**src/rtl/l1_mem_arbiter.sv**
```systemverilog
// rtl/l1_mem_arbiter.sv - shares the memory block port between I-cache and D-cache miss traffic
// Define L1_MEM_ARB_RR_EN for round-robin ties; default build is fixed D-over-I priority.
module l1_mem_arbiter #(
  parameter int ADDR_BITS  = 26,
  parameter int BLOCK_BITS = 128
) (
  input  logic                  clock,
  input  logic                  reset,
  input  logic                  iMemRen,
  input  logic [ADDR_BITS-1:0]  iBlockAddr,
  output logic                  iMemReadReady,
  output logic [BLOCK_BITS-1:0] iMemDout,
  input  logic                  dMemRen,
  input  logic                  dMemWen,
  input  logic [ADDR_BITS-1:0]  dBlockAddr,
  input  logic [BLOCK_BITS-1:0] dMemDin,
  output logic                  dMemReadReady,
  output logic                  dMemWriteDone,
  output logic [BLOCK_BITS-1:0] dMemDout,
  output logic                  memRen,
  output logic                  memWen,
  output logic [ADDR_BITS-1:0]  memBlockAddr,
  output logic [BLOCK_BITS-1:0] memDin,
  input  logic                  memReadReady,
  input  logic                  memWriteDone,
  input  logic [BLOCK_BITS-1:0] memDout
);

  typedef enum logic [2:0] {IDLE, I_RD, D_RD, D_WR, RELEASE} state_t;

  state_t state;
  logic   lock;
  logic   d_req;
  logic   d_tie;
  logic   d_wins;

`ifdef L1_MEM_ARB_RR_EN
  logic   i_first;
  assign d_tie = ~i_first;
`else
  assign d_tie = 1'b1;
`endif

  assign d_req  = dMemRen | dMemWen;
  // lock keeps a writeback and its refill back to back ahead of a waiting I miss
  assign d_wins = d_req & (lock | ~iMemRen | d_tie);

  always_ff @(posedge clock) begin
    if (reset) begin
      state <= IDLE;
      lock  <= 1'b0;
`ifdef L1_MEM_ARB_RR_EN
      i_first <= 1'b1;
`endif
    end else begin
      case (state)
        IDLE: begin
          if (d_wins) begin
            state <= dMemWen ? D_WR : D_RD;
`ifdef L1_MEM_ARB_RR_EN
            i_first <= 1'b1;
`endif
          end else if (iMemRen) begin
            state <= I_RD;
`ifdef L1_MEM_ARB_RR_EN
            i_first <= 1'b0;
`endif
          end
          if (!d_req) lock <= 1'b0;
        end
        I_RD: begin
          if (!iMemRen || memReadReady) state <= RELEASE;
        end
        D_RD: begin
          if (!dMemRen) begin
            state <= RELEASE;
          end else if (memReadReady) begin
            state <= RELEASE;
            lock  <= 1'b0;
          end
        end
        D_WR: begin
          if (!dMemWen) begin
            state <= RELEASE;
          end else if (memWriteDone) begin
            state <= RELEASE;
            lock  <= 1'b1;
          end
        end
        default: state <= IDLE;
      endcase
    end
  end

  always_comb begin
    memRen        = 1'b0;
    memWen        = 1'b0;
    memBlockAddr  = '0;
    memDin        = '0;
    iMemReadReady = 1'b0;
    iMemDout      = '0;
    dMemReadReady = 1'b0;
    dMemWriteDone = 1'b0;
    dMemDout      = '0;
    case (state)
      I_RD: begin
        memRen       = 1'b1;
        memBlockAddr = iBlockAddr;
        if (iMemRen && memReadReady) begin
          iMemReadReady = 1'b1;
          iMemDout      = memDout;
        end
      end
      D_RD: begin
        memRen       = 1'b1;
        memBlockAddr = dBlockAddr;
        if (dMemRen && memReadReady) begin
          dMemReadReady = 1'b1;
          dMemDout      = memDout;
        end
      end
      D_WR: begin
        memWen       = 1'b1;
        memBlockAddr = dBlockAddr;
        memDin       = dMemDin;
        if (dMemWen && memWriteDone) dMemWriteDone = 1'b1;
      end
      default: ;
    endcase
  end

endmodule

```
**config.mk**
```make
export PLATFORM = ihp-sg13g2
export DESIGN_NAME = l1_mem_arbiter
export DESIGN_NICKNAME = d
export VERILOG_FILES = /design/src/rtl/l1_mem_arbiter.sv
export SDC_FILE = /design/constraint.sdc
export NUM_CORES = 1
export LEC_CHECK = 0
export BUFFER_PORTS_ARGS = -buffer_cell sg13g2_buf_1
export CAP_MARGIN = 20
export CELL_PAD_IN_SITES_DETAIL_PLACEMENT = 0
export CELL_PAD_IN_SITES_GLOBAL_PLACEMENT = 1
export CORE_ASPECT_RATIO = 2
export CORE_MARGIN = 35
export CORE_UTILIZATION = 15
export DETAILED_ROUTE_END_ITERATION = 6
export HOLD_SLACK_MARGIN = 0.03
export PLACE_DENSITY_LB_ADDON = 0.3
export SETUP_SLACK_MARGIN = 0.15
export SYNTH_ARGS = -nofsm -noshare
export SYNTH_HDL_FRONTEND = slang
export SYNTH_SLANG_ARGS = --single-unit
```
**constraint.sdc**
```tcl
create_clock -name clock -period 1.3 [get_ports clock]
set_input_delay 0.065 -clock clock [delete_from_list [all_inputs] [get_ports clock]]
set_output_delay 0.065 -clock clock [all_outputs]
set_load 0.02 [all_outputs]
```
# Word level (Yosys, flattened, before mapping)
# Index checks and enable logic that the tools add are counted.
classes:
  eq_ne: 7
  muxes: 23
  bitwise: 1
  reduce_logical: 9
op_table:
  columns: ["op", "count"]
  rows:
  - ["2-to-1 mux 128 bit", 5]
  - ["case mux 26 bit (2 select lines)", 1]
  - ["2-to-1 mux 3 bit", 7]
  - ["case mux 3 bit (4 select lines)", 1]
  - ["2-to-1 mux 1 bit", 9]
  - ["!= test 3 bit (second input constant)", 3]
  - ["equality test 3 x 2 -> 1 bit (second input constant)", 2]
  - ["AND reduction 4 bit", 1]
  - ["OR reduction 2 bit", 2]
  - ["equality test 3 x 1 -> 1 bit (second input constant)", 1]
  - ["logical AND 1 bit", 3]
  - ["logical NOT 3 bit", 1]
  - ["!= test 2 bit (second input constant)", 1]
  - ["logical NOT 1 bit", 1]
  - ["logical OR 1 bit", 1]
  - ["bitwise OR 1 bit", 1]
word_totals:
  register_bits: 3
  output_inout_bits: 415

# Longest topological paths before layout
# Gate-level depths: netlist of the first run.
depth:
  ltp_word: 4
  mapped_depth: 9
  ltp_nobuf: 4

# Worst setup path before layout of the first run
# OpenSTA, ideal clock, no wires.
synth_timing:
  kind: "reg-to-output"
  from: "register state[0]"
  to: "output port iMemDout[100]"
  arrival_time_ns: 0.990
  required_ns: 1.235
  setup_slack_ns: 0.245
  stages_incl_launch_ff: 10
  n_path_buf: 5
  path_cell_list: "dfrbpq_1 > buf_8 > inv_4 > nor3_2 > buf_8 > and3_2 > buf_8 > buf_16 > buf_16 > and2_1"
synth_via:
  elab_chain_len: 2
synth_rtl:
  columns: ["element", "line_no", "source"]
  rows:
  - ["from (decl)", "31", "state_t state;"]
  - ["from (signal assigned)", "59", "state <= dMemWen ? D_WR : D_RD;"]
  - ["equality test 3 x 1 -> 1 bit", "105", "case (state)"]
  - ["2-to-1 mux 128 bit", "105", null]
  - ["to (decl)", "12", "output logic [BLOCK_BITS-1:0] iMemDout,"]
# No other way between the ends.

# Worst setup path after layout of the first run
layout_timing:
  from: "register state[1]"
  to: "output port iMemDout[71]"
# Same word-level chain as after synthesis.

==> results of run 1 <==
==> area by class of cell <==
cell class | count | area (um^2)
Fill cell | 2183 | 21100
Timing Repair Buffer | 838 | 10800
Multi-Input combinational cell | 436 | 4100
Inverter | 30 | 169
Sequential cell | 3 | 152
Clock buffer | 3 | 70.8
Tie cell | 3 | 21.8
Clock inverter | 1 | 5.44
==> metrics by stage <==
stage | worst slack (ns) | power, mW
floorplan | 0.245 | 1.58
global placement | 0.0421 | 2.44
detailed placement | -0.0310 | 2.41
CTS | 0.0818 | 3.24
global route | 0.00186 | 3.85
finish | 0.0810 | 3.67
==> routing by layer <==
| metal | vias up | GRT usage, % |
|---|---|---|
| Metal3 | 356 | 19.1 |
| Metal5 | - | 0 |
| Metal1 | 3168 | - |
| Metal2 | 3205 | 20.6 |
| Metal4 | 0 | 1.15 |
==> power breakdown <==
| part | total (mW) | switching [mW] | internal [mW] |
|---|---|---|---|
| sequential | 0.180 | 0.0146 | 0.165 |
| combinational | 3.27 | 1.61 | 1.66 |
| clock | 0.221 | 0.0492 | 0.171 |
| total | 3.67 | 1.67 | 2.00 |
==> how the worst max path moves through the flow <==
| stage | slack, ns | cells past startpoint | to | start |
|---|---|---|---|---|
| 2_1_floorplan | 0.24 | 9 | iMemDout[100] | state[0] |
| 5_1_grt | 0.002 | 8 | iMemDout[4] | state[1] |
| 4_1_cts | 0.08 | 8 | dMemDout[33] | state[1] |
| 6_report | 0.08 | 8 | iMemDout[71] | state[1] |
| 3_5_place_dp | -0.03 | 8 | dMemDout[52] | state[1] |
| 3_3_place_gp | 0.04 | 6 | iMemDout[39] | state[2] |
==> cell families (layout without fill, tap and decap cells) <==
| family | after synthesis | in the layout | share of synthesized area (%) |
|---|---|---|---|
| compound gates | 30 | 30 | 5.88 |
| buf+inv | 83 | 872 | 24.1 |
| mux | 1 | 1 | 0.328 |
| xor+xnor | 1 | 1 | 0.262 |
| simple gates | 404 | 404 | 66.6 |
| other cells | 1 | 3 | 0.131 |
| flops | 3 | 3 | 2.65 |
==> worst max-delay path: stages (launching register included) <==
cell,delay [ns]
dfrbpq_2,0.18
buf_2,0.08
nor3_2,0.08
and3_2,0.18
buf_8,0.11
buf_16,0.09
buf_8,0.07
and2_1,0.10
buf_2,0.13
==> timing repair <==
action | 4_1_cts | 5_1_grt
setup buffers | 12 | 6
setup endpoints to repair | 380 | 359
pin swaps | 47 | 16
gates resized for setup | 542 | 190
hold buffers | 0 | 0
==> cells in the final DEF, fill, tap and decap left out, types with 2 or more instances in the layout <==
cell,netlist,routed
a21o_1,2,2
nor3_1,3,3
dfrbpq_2,0,3
a21oi_1,2,2
buf_1,5,431
tiehi,1,3
buf_8,20,191
a22oi_1,26,26
buf_16,11,32
nand3b_1,2,2
buf_4,1,17
nor2_1,3,3
and2_2,0,30
buf_2,16,170
inv_1,29,30
and2_1,385,355
==> reports/qor.txt, run 1 <==
gr ovfl total = 0
CTS tree = built
initial antenna violation count = 0
max-fanout violation count = 0
CTS Buffer Depth = 2
slew of the pin with the lowest slew margin = 0.166 ns
pwr dens = 239 nW/um^2
crit path launch type = register
total wire length = 60.2 mm
routed len/inst = 45.9 um
sequential share of the synthesized area = 2.65%
share of cells above drive strength 1 = 34.0%
hold depth = 2
area share of the largest cell type after synthesis = 63.1%
Tap Cells = 0
max FFs per register = 3
status = complete, no violations
antenna fix cells = 0
Yosys reg bits = 3
fin cells = 1314
biggest regs = state (3)
clk_skew = 0.000290 ns
clock latency on the worst-skew pair = 0.12 ns
Ys Warns = 1
Leakage = 1560 nW
routed wl Metal3 = 32.5 mm
worst r2r dst = state[0]
worst hold endpoint = state[2]
RSZ-0062 raised after global routing = yes
CP arrival = 1.15 ns
vias in the first global route = 6144
io pins = 730
top post-synthesis cells by count = and2_1, inv_1, a22oi_1
Synth area leaders = and2_1, buf_16, buf_8
Hold Path Class = primary input to register
Global Route Usage Sum = 10.2%
cell taking the most area after synthesis = and2_1
total CTS buffers = 3
hpwl dp = 51.7 mm
RD Place Congestion = 0.695
Metal2 WL = 24.2 mm
Starting DRT DRC Count = 512
cell count after placement = 1292
Data required, critical path = 1.24 ns
Worst Setup End Kind = output pin
WL Metal4 = 3.59 mm
largest register by flop count = state
Initial Utilization = 15.2%
Mapped Avg Cell Area = 10.6 um^2
max_slew headroom = 93.4%
top-count cell post-synth = and2_1
Worst Reg-to-Reg Cells = 7
Final Hold Viols = 0
top layer in use = Metal4
post-DR vias/cell = 5.12
post-synth cell types = 29
Hold Crit Start = reset
Clock transition at path regs = 0.02 ns
Core ar. = 36500 um^2
die area = 70400 um^2
r2r startpoint = state[1]
Max-cap violations = 0
Final ANT Viol Nets = 0
Mapped Area = 5540 um^2
Final Critical Period = 1.22 ns
Final Cycle Share = 93.8%
Final Util = 42.0%
Vias = 6729
setup TNS = 0 ns
Die W = 206 um
critical path class = register to output pin
first-pass GRT wire length = 71.1 mm
H-tree depth = 1
synth-to-layout area growth = 177%
Setup violations, final = 0
DRC = 0
worst-path maximum fanout = 8
Slew Limit Fails = 0
R2R Setup Slk = 0.22 ns
Die Ht = 342 um
count of port buffers added during placement = 729
largest net degree at the start of global routing = 9
site row count = 71
prevailing post-synth register cell = dfrbpq_1
cells after synthesis = 523
Layout Nets = 1630
Cell Area, Placed = 10500 um^2
router iterations before antenna repair = 5
peak supply drop = 4.93 mV
final non-filler cell area = 15300 um^2
Sink Count = 3
Clock Tree Root = buf_8
Hold Slack = 0.149 ns
highest clock rate = 820 MHz
Power figures use the tool's default switching activity.
==> inputs of run 2 (changes only) <==
MAX_ROUTING_LAYER = Metal4   (was not set)
==> run 2 against run 1 <==
Worst setup slack barely moved. Global-route usage rose by 3.9 points. Non-clock buffer count did not move.
==> reports/qor.txt, run 2 (synthesized netlist as in run 1, its figures left out) <==
H-tree depth = 1
count of port buffers added during placement = 729
Clock transition at path regs = 0.02 ns
Worst Setup End Kind = output pin
switching pwr = 1.66 mW
worst hold endpoint = state[2]
Tap Cells = 0
combinational power share = 89.0%
total power = 3.63 mW
first-pass GRT wire length = 71.1 mm
pwr dens = 239 nW/um^2
Slew Limit Fails = 0
crit path launch type = register
Hold Path Class = primary input to register
Vias = 6694
Sw Ratio = 45.7%
fin cells = 1314
highest clock rate = 820 MHz
site row count = 71
routed len/inst = 45.6 um
CTS Buffer Depth = 2
worst r2r dst = state[0]
commonest non-fill, non-tap cell in the layout = buf_1
Clock Tree Root = buf_8
Die W = 206 um
hpwl dp = 51.7 mm
Slowest cell on crit path = dfrbpq_2
worst path bufs/invs = 5
Starting DRT DRC Count = 578
largest net degree at the start of global routing = 9
max FFs per register = 3
antenna fix cells = 0
max_slew headroom = 93.2%
Hold Slack = 0.147 ns
Internal = 1.97 mW
Final Cycle Share = 93.8%
total CTS buffers = 3
r2r startpoint = state[1]
die area = 70400 um^2
Final Hold Viols = 0
Data required, critical path = 1.24 ns
R2R Setup Slk = 0.21 ns
router iterations before antenna repair = 5
slew of the pin with the lowest slew margin = 0.171 ns
biggest regs = state (3)
synth-to-layout area growth = 174%
post-DR vias/cell = 5.09
Initial Utilization = 15.2%
hold depth = 2
share of cells above drive strength 1 = 33.7%
Die Ht = 342 um
io pins = 730
hold_buf cts = 0
gr ovfl total = 0
RSZ-0062 raised after global routing = yes
RD Place Congestion = 0.884
max-fanout violation count = 0
DRC = 0
Hold Crit Start = reset
largest register by flop count = state
Final ANT Viol Nets = 0
final setup margin = 0.0812 ns
CP arrival = 1.15 ns
initial antenna violation count = 0
Leakage = 1560 nW
CP Cell Sequence = buf_2 > nor3_2 > and3_2 > buf_8 > buf_16 > buf_8 > and2_1 > buf_2
Sink Count = 3
peak supply drop = 5.10 mV
Setup violations, final = 0
sequential power share = 5.0%
CTS tree = built
Global Route Usage Sum = 14.1%
vias in the first global route = 6205
Layout Nets = 1630
commonest non-fill, non-tap cells in the layout = buf_1, and2_1, buf_8, buf_2, buf_16
Final Critical Period = 1.22 ns
worst-path maximum fanout = 7
status = complete, no violations
Worst Reg-to-Reg Cells = 7
CP top delay family = buffers and inverters
Core ar. = 36500 um^2
Max-cap violations = 0
dpl ws = -0.0310 ns
cell count after placement = 1292
Clk pwr share = 6.1%
clock latency on the worst-skew pair = 0.12 ns
setup TNS = 0 ns
Crit path largest cell delay = 0.18 ns
critical path class = register to output pin
clk_skew = 0.000196 ns
total wire length = 60.0 mm
==> run 2: cell types whose count changed in the layout (fill, tap and decap cells not counted) <==
cell    change
and2_1      +1
and2_2      -1
buf_1       +3
buf_2       +6
buf_4       -1
buf_8       -8
==> run 2: worst max-delay path by stage <==
stage / from / endpoint / cells past startpoint
2_1_floorplan: state[0] / iMemDout[100] / 9
3_3_place_gp: state[2] / iMemDout[39] / 6
3_5_place_dp: state[1] / dMemDout[52] / 8
4_1_cts: state[1] / dMemDout[33] / 8
5_1_grt: state[1] / iMemDout[4] / 8
6_report: state[1] / iMemDout[91] / 8
==> run 2: stage by stage <==
step,cell area (um^2),utilization (%)
2_1_floorplan,5550,-
3_3_place_gp,10500,28.8
3_5_place_dp,10500,28.8
4_1_cts,13700,37.5
5_1_grt,15200,41.7
6_report,15200,41.7
==> run 2: area by class of cell <==
cell class                      count  area, um^2
Fill cell                        2213       21300
Sequential cell                     3         152
Tie cell                            3        21.8
Clock inverter                      1        5.44
Clock buffer                        3        70.8
Timing Repair Buffer              838       10700
Inverter                           30         169
Multi-Input combinational cell    436        4100
==> run 2: what timing repair did <==
action,in CTS,in global routing
setup endpoints to repair,380,359
setup buffers,12,6
pin swaps,47,14
endpoints found under the hold margin,0,0
resized for setup,542,177
==> run 2: per-layer routing <==
layer	GRT usage [%]	up-vias	wire, um
Metal5	-	-	0
Metal3	19.1	381	32300
Metal2	20.2	3146	23500
Metal1	-	3167	-
Metal4	1.58	0	4140
==> run 2: power by group through the flow <==
| stage | Combinational (mW) | Sequential [mW] | Clock [mW] |
|---|---|---|---|
| after floorplan | 1.40 | 0.172 | 0 |
| after CTS | 2.84 | 0.180 | 0.219 |
| final | 3.23 | 0.180 | 0.220 |
| after global routing | 3.41 | 0.180 | 0.222 |
| after global placement | 2.26 | 0.176 | 0 |
| after detailed placement | 2.24 | 0.178 | 0 |
==> inputs of run 3 (changes only) <==
CORE_UTILIZATION = 14   (was 15)
CTS_CLUSTER_SIZE = 7   (was not set)
clock period = 1 ns   (was 1.3 ns; I/O delays follow)
==> run 3 against run 2 <==
The flow now finishes with violations (negative setup slack). Total power is 35% higher. Non-clock buffer count rose by 12. Combinational power rose by 35%. Critical path type unchanged. Largest power group unchanged.
==> reports/qor.txt, run 3 (synthesized netlist as in run 1, its figures left out) <==
Leakage = 1680 nW
Layout Nets = 1642
Cell Area, Placed = 11800 um^2
Die W = 211 um
largest register by flop count = state
Worst Setup End Kind = output pin
max_slew headroom = 93.7%
setup TNS = -47.14 ns
post-DR vias/cell = 5.16
worst-path maximum fanout = 8
Die Ht = 351 um
Core ar. = 38700 um^2
Final Util = 42.6%
max-fanout violation count = 0
Data required, critical path = 0.95 ns
total wire length = 60.9 mm
Worst Reg-to-Reg Cells = 5
routed wl Metal3 = 34.9 mm
Hold Crit Start = reset
H-tree depth = 1
worst hold endpoint = state[2]
gr ovfl total = 0
biggest regs = state (3)
die area = 74000 um^2
largest net degree at the start of global routing = 9
DRC = 0
dpl ws = -0.150 ns
crit path launch type = register
Final ANT Viol Nets = 0
router iterations before antenna repair = 5
commonest non-fill, non-tap cells in the layout = buf_1, and2_2, buf_8, buf_2, buf_4
fin cells = 1326
antenna fix cells = 0
CTS Buffer Depth = 2
site row count = 73
pwr dens = 297 nW/um^2
peak supply drop = 4.75 mV
worst r2r dst = state[2]
synth-to-layout area growth = 197%
io pins = 730
vias in the first global route = 6671
Initial Utilization = 14.3%
Filler cells = 2272
Max-cap violations = 0
r2r startpoint = state[1]
Final Critical Period = 1.21 ns
Tap Cells = 0
RD Place Congestion = 0.909
RSZ-0062 raised after global routing = yes
Hold Path Class = primary input to register
first-pass GRT wire length = 75.4 mm
Starting DRT DRC Count = 589
cell count after placement = 1311
Sink Count = 3
Final Hold Viols = 0
final setup margin = -0.209 ns
Vias = 6844
hold depth = 2
Clock transition at path regs = 0.02 ns
CP arrival = 1.16 ns
Slew Limit Fails = 0
final non-filler cell area = 16500 um^2
status = finished with violations
slew of the pin with the lowest slew margin = 0.158 ns
Global Route Usage Sum = 13.8%
failing checks = negative setup slack
routed len/inst = 45.9 um
WL Metal4 = 2.00 mm
max FFs per register = 3
share of cells above drive strength 1 = 62.3%
Clock Tree Root = buf_8
Final Cycle Share = 121%
total CTS buffers = 3
hold_buf cts = 0
top layer in use = Metal4
CTS tree = built
hpwl dp = 51.2 mm
clk_skew = 0.000863 ns
initial antenna violation count = 0
clock latency on the worst-skew pair = 0.12 ns
Metal2 WL = 24.0 mm
critical path class = register to output pin
Setup violations, final = 400
R2R Setup Slk = -0.02 ns
highest clock rate = 827 MHz
count of port buffers added during placement = 729
commonest non-fill, non-tap cell in the layout = buf_1
[run 3: changes by cell type in the layout (fill, tap and decap cells not counted)]
cell and change:
and2_1 -324, and2_2 +324, buf_8 +56, buf_1 -48, buf_4 +40, buf_2 -21
buf_16 -15, dfrbpq_1 +1, dfrbpq_2 -1
[run 3: power by group]
| part | switching [mW] | internal [mW] |
|---|---|---|
| Combinational | 2.12 | 2.26 |
| Clock | 0.0571 | 0.222 |
| Sequential | 0.0183 | 0.213 |
| Total | 2.19 | 2.69 |
[run 3: worst max-delay path by stage]
stage                     slack (ns)  cells after the start            end     start
after floorplan                -0.03                      9  iMemDout[100]  state[0]
after global placement         -0.12                      7  iMemDout[119]  state[0]
after detailed placement       -0.15                      7   iMemDout[87]  state[0]
after CTS                      -0.20                      8   iMemDout[31]  state[0]
after global routing           -0.27                      8  iMemDout[100]  state[0]
final                          -0.21                      8  iMemDout[100]  state[0]
[run 3: cell type report]
type	instances	area, um^2	area share [%]
inverter	30	169	1.02
timing repair buffer	850	11400	69.0
tie	3	21.8	0.132
multi-input combinational	436	4690	28.5
clock buffer	3	70.8	0.430
sequential	3	151	0.915
clock inverter	1	5.44	0.0331
[run 3: metrics by stage]
| stage | power, mW | hold slack (ns) |
|---|---|---|
| 6_report | 4.89 | 0.123 |
| 5_1_grt | 5.12 | 0.139 |
| 4_1_cts | 4.61 | 0.125 |
| 3_5_place_dp | 3.46 | 0.252 |
| 3_3_place_gp | 3.49 | 0.254 |
| 2_1_floorplan | 2.45 | 0.109 |
[run 3: repair_timing]
action	CTS	global route
gates resized for setup	694	87
endpoints found under the hold margin	0	0
pin swaps	7	3
setup buffers	5	6
endpoints found under the setup margin	418	418
cloned	0	0
[run 3: critical path, cell delays in order (launching register included)]
cell and delay [ns]:
dfrbpq_2 0.19, inv_4 0.03, nor3_2 0.12, and3_2 0.22, buf_8 0.13, buf_16 0.08
buf_16 0.07, and2_2 0.12, buf_8 0.09
[run 3: metal layers]
metal | GRT usage (%) | vias to the layer above
Metal3 | 20.5 | 299
Metal1 | - | 3177
Metal5 | - | -
Metal4 | 0.353 | 0
Metal2 | 18.9 | 3368
